File: config.mk
export PLATFORM = asap7
export DESIGN_NAME = eem16_truth_table_scanner
export DESIGN_NICKNAME = d
export VERILOG_FILES = /design/src/rtl/eem16_truth_table_scanner.sv
export SDC_FILE = /design/constraint.sdc
export NUM_CORES = 1
export LEC_CHECK = 0
export ABC_AREA = 1
export ABC_CLOCK_PERIOD_IN_PS = 1185
export BUFFER_PORTS_ARGS = -buffer_cell BUFx2_ASAP7_75t_R
export CAP_MARGIN = 15
export CORE_MARGIN = 1
export CORE_UTILIZATION = 40
export CORNER = TC
export CTS_CLUSTER_SIZE = 40
export DETAILED_ROUTE_END_ITERATION = 7
export PLACE_DENSITY = 0.59
export SLEW_MARGIN = 25
export SYNTH_ARGS = -nofsm -noshare
export SYNTH_HDL_FRONTEND = slang
export SYNTH_SLANG_ARGS = --single-unit
File: constraint.sdc
# times in ps, capacitances in fF
create_clock -name clk -period 1185 [get_ports clk]
set_clock_uncertainty 15 [all_clocks]
set_input_delay 118.5 -clock clk [delete_from_list [all_inputs] [get_ports clk]]
set_output_delay 118.5 -clock clk [all_outputs]
set_load 1 [all_outputs]
File: src/rtl/eem16_truth_table_scanner.sv
// Stimulus/capture wrapper for the 3-input function block: steps x through all eight codes,
// samples z after a settle window per code and grades the captured truth table.
module eem16_truth_table_scanner #(
   parameter int unsigned SETTLE_CYCLES = 4,
   parameter logic [7:0]  EXPECTED      = 8'b0100_0110
) (
   input  logic       clk,
   input  logic       rst_n,
   input  logic       start,
   input  logic       abort,
   input  logic       z,
   output logic       x0,
   output logic       x1,
   output logic       x2,
   output logic       busy,
   output logic       done,
   output logic       table_valid,
   output logic [7:0] truth_table,
   output logic       match,
   output logic [3:0] mismatches
);

   typedef enum logic [1:0] {
      S_IDLE,
      S_SETTLE,
      S_SAMPLE,
      S_DONE
   } state_t;

   localparam logic [3:0] CNT_LAST = 4'(SETTLE_CYCLES - 1);

   state_t     state_q, state_d;
   logic [2:0] idx_q, idx_d;
   logic [3:0] cnt_q, cnt_d;
   logic [2:0] x_q, x_d;
   logic [7:0] tt_q, tt_d;
   logic       tv_q, tv_d;
   logic       match_q, match_d;
   logic [3:0] mism_q, mism_d;

   // Table as it will look after this SAMPLE cycle, so the grade is ready in DONE.
   logic [7:0] sample_tt;
   logic [7:0] diff;
   logic [3:0] diff_count;

   always_comb begin
      sample_tt        = tt_q;
      sample_tt[idx_q] = z;
      diff             = sample_tt ^ EXPECTED;
      diff_count       = '0;
      for (int i = 0; i < 8; i++) begin
         diff_count = diff_count + 4'(diff[i]);
      end
   end

   always_comb begin
      state_d = state_q;
      idx_d   = idx_q;
      cnt_d   = cnt_q;
      tt_d    = tt_q;
      tv_d    = tv_q;
      match_d = match_q;
      mism_d  = mism_q;
      x_d     = '0;

      unique case (state_q)
         S_IDLE: begin
            if (start) begin
               idx_d   = '0;
               cnt_d   = '0;
               tt_d    = '0;
               tv_d    = 1'b0;
               match_d = 1'b0;
               mism_d  = '0;
               state_d = S_SETTLE;
            end
         end
         S_SETTLE: begin
            if (cnt_q == CNT_LAST) begin
               state_d = S_SAMPLE;
            end else begin
               cnt_d = cnt_q + 4'd1;
            end
         end
         S_SAMPLE: begin
            tt_d = sample_tt;
            if (idx_q == 3'd7) begin
               tv_d    = 1'b1;
               match_d = (sample_tt == EXPECTED);
               mism_d  = diff_count;
               state_d = S_DONE;
            end else begin
               idx_d   = idx_q + 3'd1;
               cnt_d   = '0;
               state_d = S_SETTLE;
            end
         end
         S_DONE: begin
            state_d = S_IDLE;
         end
         default: begin
            state_d = S_IDLE;
         end
      endcase

      // abort wins over every transition, including an accepted start.
      if (abort) begin
         state_d = S_IDLE;
         idx_d   = '0;
         cnt_d   = '0;
         tt_d    = '0;
         tv_d    = 1'b0;
         match_d = 1'b0;
         mism_d  = '0;
      end

      if (state_d == S_SETTLE || state_d == S_SAMPLE) begin
         x_d = idx_d;
      end
   end

   always_ff @(posedge clk or negedge rst_n) begin
      if (!rst_n) begin
         state_q <= S_IDLE;
         idx_q   <= '0;
         cnt_q   <= '0;
         x_q     <= '0;
         tt_q    <= '0;
         tv_q    <= 1'b0;
         match_q <= 1'b0;
         mism_q  <= '0;
      end else begin
         state_q <= state_d;
         idx_q   <= idx_d;
         cnt_q   <= cnt_d;
         x_q     <= x_d;
         tt_q    <= tt_d;
         tv_q    <= tv_d;
         match_q <= match_d;
         mism_q  <= mism_d;
      end
   end

   assign x0          = x_q[0];
   assign x1          = x_q[1];
   assign x2          = x_q[2];
   assign busy        = (state_q == S_SETTLE) || (state_q == S_SAMPLE);
   assign done        = (state_q == S_DONE);
   assign table_valid = tv_q;
   assign truth_table = tt_q;
   assign match       = match_q;
   assign mismatches  = mism_q;

endmodule

After elaboration in Yosys (flattened, before gate mapping):

Index checks and enable logic that the tools add are counted.

* output and inout bits: 19
* register bits after elaboration: 26
* logic and storage cells: 72

* equality and inequality tests: 12
* add/sub/neg operators: 9
* multiplexer cells: 31
* bitwise logic cells: 1
* magnitude comparators: 2
* reductions and logical operators: 9

Operators by type and width (count)
* $mux 4: 6
* $add 4x1->4: 4
* $mux 8: 2
* $pmux 8 s2: 1
* $mux 3: 4
* $ne 3x3->1 const B: 4
* $pmux 4 s3: 1
* $bwmux 8: 1
* $eq 8x7->1 const B: 1
* $mux 2: 4
* $pmux 2 s4: 1
* $pmux 4 s2: 1
* $eq 2x2->1 const B: 3
* $mux 1: 6
* $pmux 3 s2: 1
* $add 3x1->4: 1
* $add 4x1->4 const B: 1
* $eq 2x1->1 const B: 2
* $eq 4x2->1 const B: 1
* $lt 3x4->1 const B: 1
* $pmux 1 s2: 2
* $reduce_and 4->1: 1
* $reduce_bool 4->1: 1
* $add 2x1->3: 1
* 12 further kinds: 13

Longest topological paths before layout:

Gate-level depths: netlist (run 1).

* word-level depth: 16
* depth in mapped cells: 17
* gate-level depth less buffers: 16

Worst setup path before layout (run 1):

Ideal clock, no wire load.

* kind: input to register
* from: input port z
* to: register mism_q[2], in the netlist mismatches[2]
* data required time: 1147.0 ps
* arrival time: 514.3 ps
* path slack: 632.7 ps
* stages on the path: 14
* setup time: 23.0 ps
* path buffers: 1
* cells stage by stage: BUFx2 INVx1 OAI21x1 INVx1 FAx1 INVx1 FAx1 INVx1 FAx1 FAx1 INVx1 NAND2x1 AND2x2 OAI21x1

* longest elaborated chain between the ends: 12

RTL lines
* from (decl): RTL line 11 `input logic z,`
* $bwmux 8 *: RTL line 48 `sample_tt[idx_q] = z;`
* $not 3->3 (no source line)
* $add 1x1->2: RTL line 52 `diff_count = diff_count + 4'(diff[i]);`
* $add 2x1->3: RTL line 52
* $add 3x1->4: RTL line 52
* $add 4x1->4 (3 in series): RTL line 52
* $add 4x1->4 *: RTL line 52
* $mux 4 *: RTL line 87 `if (idx_q == 3'd7) begin`
* $pmux 4 s2 *: RTL line 66 `unique case (state_q)`
* $mux 4 *: RTL line 107 `if (abort) begin`
* to (signal assigned): RTL line 140 `mism_q <= mism_d;`
* to (decl): RTL line 39 `logic [3:0] mism_q, mism_d;`

Mark *: on every way between the ends. The rest lies on a longest branch, timed or not. The select of a mux whose other input is x is not followed.
A chain may end at the register's enable or synchronous reset.

Worst setup path after layout (run 1):

* from: register idx_q[1]
* to: register mism_q[2], in the netlist mismatches[2]

* longest elaborated chain between the ends: 16
* elaborated cells on any way between the ends: 20

RTL lines
* from (decl): RTL line 33 `logic [2:0] idx_q, idx_d;`
* from (signal assigned): RTL line 134 `idx_q <= idx_d;`
* $lt 3x4->1 (not written as such) or $ge 3x1->1 (tied branches): RTL line 48
* $logic_and 1x1->1 (not written as such): RTL line 48
* $mux 1 (not written as such): RTL line 48
* $demux 1 s3: RTL line 48
* $bwmux 8: RTL line 48
* $not 3->3 (no source line)
* $add 1x1->2: RTL line 52
* $add 2x1->3: RTL line 52
* $add 3x1->4: RTL line 52
* $add 4x1->4 (4 in series): RTL line 52
* $mux 4: RTL line 87
* $pmux 4 s2: RTL line 66
* $mux 4: RTL line 107

Several ways; a longest one is shown, not always the timed one. The select of a mux whose other input is x is not followed.

==> flow_summary.ini, run 1 <==
[hold_path]
hold_class = flip-flop to flip-flop

[sta]
max-slew-margin-rel_pct = 62.2
timing.final.crit_share_pct = 49.5
hold_viol = 0
rsz0062_at_grt = no
setup_violations = 0
drv_slew = 0
max_freq_mhz = 1710
worst_slew_pin_slew_ps = 121
hold_slack_ps = 47.4
fin_tns_setup_ps = 0
period_needed_ps = 586

[synthesis]
ys_warn_count = 1
synth.area.top_cells = DFFASRHQNx1 (38%), NAND2x1 (9.2%), OAI21x1 (7.3%), INVx1 (6.8%), NOR2x1 (4.4%)
synth_top_area_cell = DFFASRHQNx1
synth_comb_area_leader = simple AND/OR/NAND/NOR gates
synthCells = 192
avgSynthCellArea_um2 = 0.134
synthAdderAreaFrac_pct = 3.19
synth_cell_types = 29
yosys.area_share.simple_pct = 27.2
syn-cell-area_um2 = 25.6
synth-seq-cells = 26
synthXorXnorAreaFrac_pct = 1.25
ys_seq_area_share_pct = 38.5
synth_top_cell_area_share_pct = 38.5
synth-compound-area-share_pct = 19.1

[placement]
post_dp_cell_area_um2 = 29.5
globalplace.congestion = 0.572
port_buffers = 23
dp_hpwl_um = 361

[critical_path]
startpoint = idx_q[1]
worstSetupEndpointType = flip-flop
cpPeakStageDelay_ps = 96
endpoint = mismatches[2]
r2r-start = idx_q[1]
start_kind = flip-flop
worst_path_most_repeated_cell = INVx1
rr_worst_depth = 15
reg2reg_setup_slack_ps = 599
r2r_end = mismatches[2]
cp_cell_sequence = INVx1, NOR2x1, AO21x1, NAND2x1, INVx1, FAx1, INVx1, FAx1, INVx1, FAx1, FAx1, INVx1, NAND2x1, AND2x2, OAI21x1
crit_slowest_cell = DFFASRHQNx1
critPathRequiredTime_ps = 1208
crit_type = flip-flop to flip-flop
worstPathArrival_ps = 609
crit_fanout = 5

[cts]
postCtsSetupBuffers = 0
tritoncts = built
cts_resized = 0
h-tree-depth = 1
clk_latency_ps = 53
cts_max_path_buffers = 2
cts_root_buffer = BUFx2
clkTransAtPathRegs_ps = 48
cts_sinks = 26
cts_buffers = 3
holdBufCountCts = 0

[power_and_ir_drop]
p_leak_nw = 21.0
ir_drop_v = 0.000417
p_total_w = 0.0000318
power.density_nw_per_um2 = 1070

[job]
max-cap-violations = 0

[route]
via_per_inst = 5.74
detail_route.wl_per_cell_um = 1.52
dr.pass1.iters = 4
postRouteAntennaNets = 0
drtIter0Drc = 49
vias = 1706
wl_um = 452
drc_errors = 0

[global_routing]
grt_pass1_wl_um = 755
grt_pass1_vias = 1615
grt_max_degree = 27
grt_use_total_pct = 5.95
grt_overflow = 0

[floorplan]
die_y_um = 10.0
die-width_um = 10.0
ios = 24
dieArea_um2 = 100
start_util_pct = 41.2
core-area_um2 = 62.2
std_cell_rows = 29

[cells_and_area]
final_cell_area_um2 = 29.8
n_antenna_cell = 0
drive_above_1_share_pct = 22.2
fill_cells = 380
fin_util_pct = 47.9
nets = 249
area_growth_pct = 16.2

[outcome]
status = finished, final reports clean
-- per-stage QoR --
step	setup slack, ps	cells
after floorplan	633	217
after global placement	617	293
after detailed placement	604	293
after CTS	605	297
after global routing	584	297
final	599	297
-- final cells by class --
type / count / area [µm²] / share of cell area, %
tap: 58 / 1.69 / 5.68
tie: 26 / 1.14 / 3.82
inverter: 45 / 2.11 / 7.10
timing repair buffer: 23 / 1.68 / 5.63
multi-input combinational: 115 / 13.0 / 43.7
clock inverter: 1 / 0.0729 / 0.245
sequential: 26 / 9.86 / 33.1
clock buffer: 3 / 0.219 / 0.735
-- metal layers --
layer	vias to the layer above	global-route usage (%)	wire, µm
M4	20	1.44	25
M7	-	0	0
M1	653	-	-
M5	0	1.71	13
M2	974	13.3	186
M3	59	12.3	226
M6	0	0	0
-- cell usage in the layout (no fill, tap or decap), types with 5 or more instances in the layout --
| cell | n |
|---|---|
| AO21x1 | 8 |
| AO32x1 | 6 |
| AOI21x1 | 7 |
| BUFx2 | 26 |
| DFFASRHQNx1 | 26 |
| INVx1 | 40 |
| NAND2x1 | 27 |
| NAND2x2 | 7 |
| NAND3x1 | 5 |
| NOR2x1 | 13 |
| OAI21x1 | 16 |
| TIEHIx1 | 26 |
-- flip-flops by register name, summed over array words and instances, names as in the netlist --
signal and flops:
cnt_q 4, idx_q 3, table_valid 1, match 1
x_q 3, state_q 2, truth_table 8, mismatches 4
-- critical path: cells and delay by family (launching register included) --
family,cells,cell delay [ps]
adder cells (fa/ha/maj),4,201
buffers and inverters,5,126
AND/OR/NAND/NOR,4,89
AO/OA/AOI/OAI,2,42
flip-flops,1,96
-- cells in the mapped netlist --
cell	count
NAND3x1	5
INVx1	40
NAND2x2	7
FAx1	4
DFFASRHQNx1	26
NAND2x1	27
AO32x1	6
XNOR2x2	2
AND3x1	2
AO21x1	8
OR3x1	1
AOI22x1	1
BUFx6f	3
NOR2x2	4
NOR2x1	13
INVx4	2
OA21x2	1
BUFx2	1
OR2x2	2
BUFx4	1
OAI21x1	16
TIEHIx1	1
AOI21x1	7
AO22x1	2
OAI22x1	2
AND2x2	4
INVx3	1
INVx2	2
NAND3x2	1
-- where the power goes --
part,total (W),internal (W),switching (W)
clock,0.0000116,0.00000302,0.00000863
sequential,0.0000148,0.0000143,0.000000487
combinational,0.00000540,0.00000144,0.00000395
total,0.0000318,0.0000188,0.0000131
-- worst min-delay path by stage --
stage / startpoint / slack (ps) / cells after the start / end
6_report: cnt_q[1] / 47 / 1 / cnt_q[1]
5_1_grt: cnt_q[1] / 50 / 1 / cnt_q[1]
4_1_cts: cnt_q[1] / 49 / 1 / cnt_q[1]
3_5_place_dp: cnt_q[1] / 50 / 1 / cnt_q[1]
3_3_place_gp: cnt_q[1] / 49 / 1 / cnt_q[1]
2_1_floorplan: cnt_q[1] / 47 / 1 / cnt_q[1]
-- kinds of logic after synthesis --
| family | after synthesis |
|---|---|
| compound gates | 43 |
| xor+xnor | 2 |
| fa+ha+maj | 4 |
| buf+inv | 50 |
| flops | 26 |
| other cells | 1 |
| simple gates | 66 |
Note: power is estimated with default switching activity, not from simulation.
==> run 2: changes to the inputs <==
--- a/config.mk
+++ b/config.mk
@@ -6,7 +6,7 @@
 export NUM_CORES = 1
 export LEC_CHECK = 0
 export ABC_AREA = 1
-export ABC_CLOCK_PERIOD_IN_PS = 1185
+export ABC_CLOCK_PERIOD_IN_PS = 560
 export BUFFER_PORTS_ARGS = -buffer_cell BUFx2_ASAP7_75t_R
 export CAP_MARGIN = 15
 export CORE_MARGIN = 1
==> constraint.sdc (replaced) <==
# times in ps, capacitances in fF
create_clock -name clk -period 560 [get_ports clk]
set_clock_uncertainty 15 [all_clocks]
set_input_delay 56 -clock clk [delete_from_list [all_inputs] [get_ports clk]]
set_output_delay 56 -clock clk [all_outputs]
set_load 1 [all_outputs]
==> run 2 against run 1 <==
- sequential power grew 110%
- clock power rose by 110%
- wire length decreased by 0.44%
- fmax increased by 8.5%
- final cell count grew 5.1%
- non-clock buffer count is 15 higher
- via count rose by 0.82%
- global-route usage decreased by 0.11 points
- final area increased by 4.4%
- core utilization increased by 2.1 points
==> flow_summary.ini, run 2 (synthesis gave the netlist of run 1 again) <==
[route]
wl_um = 450
postRouteAntennaNets = 0
drc_errors = 0
dr.pass1.iters = 4
via_per_inst = 5.51
detail_route.wl_per_cell_um = 1.44
drtIter0Drc = 30
vias = 1720

[floorplan]
dieArea_um2 = 100
std_cell_rows = 29
die_y_um = 10.0
ios = 24
core-area_um2 = 62.2
start_util_pct = 41.2
die-width_um = 10.0

[cells_and_area]
fin_util_pct = 50.0
nets = 264
largest_reg_flops = 8
mostFrequentLayoutCells = INVx1 (40), NAND2x1 (27), BUFx2 (27)
drive_above_1_share_pct = 26.8
n_antenna_cell = 0
area_growth_pct = 21.2
layout.cells.most_common = INVx1

[hold_path]
holdPathStages = 2
hold_class = input port to flip-flop

[sta]
period_needed_ps = 540
hold_viol = 0
setup_violations = 0
timing.final.crit_share_pct = 96.4
max-slew-margin-rel_pct = 63.8
drv_slew = 0
max_freq_mhz = 1850
worst_slew_pin_slew_ps = 116
fin_ws_ps = 20.0

[cts]
cts_resized = 0
cts_max_path_buffers = 2
cts_buffers = 3
cts_sinks = 26
cts_root_buffer = BUFx2
clkTransAtPathRegs_ps = 51
clk_latency_ps = 53
h-tree-depth = 1
tritoncts = built

[global_routing]
grt_pass1_vias = 1677
grt_max_degree = 27
grt_pass1_wl_um = 755
grt_use_total_pct = 5.85
grt_overflow = 0

[critical_path]
rr_worst_depth = 17
crit_fanout = 5
critPathRequiredTime_ps = 583
start_kind = flip-flop
crit_type = flip-flop to flip-flop
worstSetupEndpointType = flip-flop
worstPathArrival_ps = 563

[power_and_ir_drop]
p_leak_nw = 23.7
ir_drop_v = 0.000951
power.density_nw_per_um2 = 2190

[placement]
port_buffers = 23
pre_cts_slack_ps = 12.4
dp_hpwl_um = 358
globalplace.congestion = 0.560

[job]
max-cap-violations = 0

[outcome]
status = finished, final reports clean
## run 2: changes by cell type in the layout (fill, tap and decap cells not counted)
cell,before,now
BUFx2,26,27
BUFx3,0,14
## run 2: area by class of cell
| cell class | instances | area [µm²] |
|---|---|---|
| Fill cell | 371 | 31.1 |
| Tap cell | 58 | 1.69 |
| Clock buffer | 3 | 0.219 |
| Sequential cell | 26 | 9.86 |
| Clock inverter | 1 | 0.0729 |
| Inverter | 45 | 2.11 |
| Multi-Input combinational cell | 115 | 13.0 |
| Timing Repair Buffer | 38 | 2.97 |
| Tie cell | 26 | 1.14 |
## run 2: final timing paths
path	from	endpoint	slack, ps
worst max-delay path	idx_q[2]	mismatches[2]	20
worst max register to register	idx_q[2]	mismatches[2]	20
worst min-delay path	abort	state_q[0]	5
max in group asynchronous	rst_n	cnt_q[3]	489
worst min register to register	cnt_q[1]	cnt_q[1]	50
min in group asynchronous	rst_n	state_q[0]	13
## run 2: power by group
group / internal, W / switching (W)
Combinational: 0.00000342 / 0.00000844
Sequential: 0.0000303 / 0.00000102
Clock: 0.00000639 / 0.0000184
## run 2: routing by layer
metal / wire length [µm] / vias up / GRT usage [%]
M6: 0 / 0 / 0
M3: 222 / 80 / 11.8
M7: 0 / - / 0
M5: 11 / 0 / 1.24
M1: - / 682 / -
M2: 181 / 942 / 13.4
M4: 34 / 16 / 1.81
## run 2: what timing repair did
item,CTS,global route
setup endpoints to repair,0,2
endpoints found under the hold margin,2,0
hold buffers,1,0
setup buffers,0,9
## run 2: stage by stage
step	power, W	area, µm²	setup TNS (ps)	instances	hold slack, ps
finish	0.0000679	31.1	0	312	5.50
floorplan	0.0000421	26.7	0	217	19.8
global route	0.0000705	31.1	-4.62	312	5.32
detailed placement	0.0000440	29.9	0	298	51.3
CTS	0.0000680	30.3	0	303	6.16
global placement	0.0000440	29.9	0	298	49.2
## run 2: critical path: stages, from the launching register on
cell and delay, ps:
DFFASRHQNx1 88, BUFx3 33, INVx4 8, NAND2x1 12
NOR2x1 13, NAND2x1 11, NAND2x1 18, INVx1 16
FAx1 57, INVx1 20, FAx1 55, INVx1 17
FAx1 32, FAx1 50, INVx1 24, NAND2x1 19
AND2x2 25, OAI21x1 11
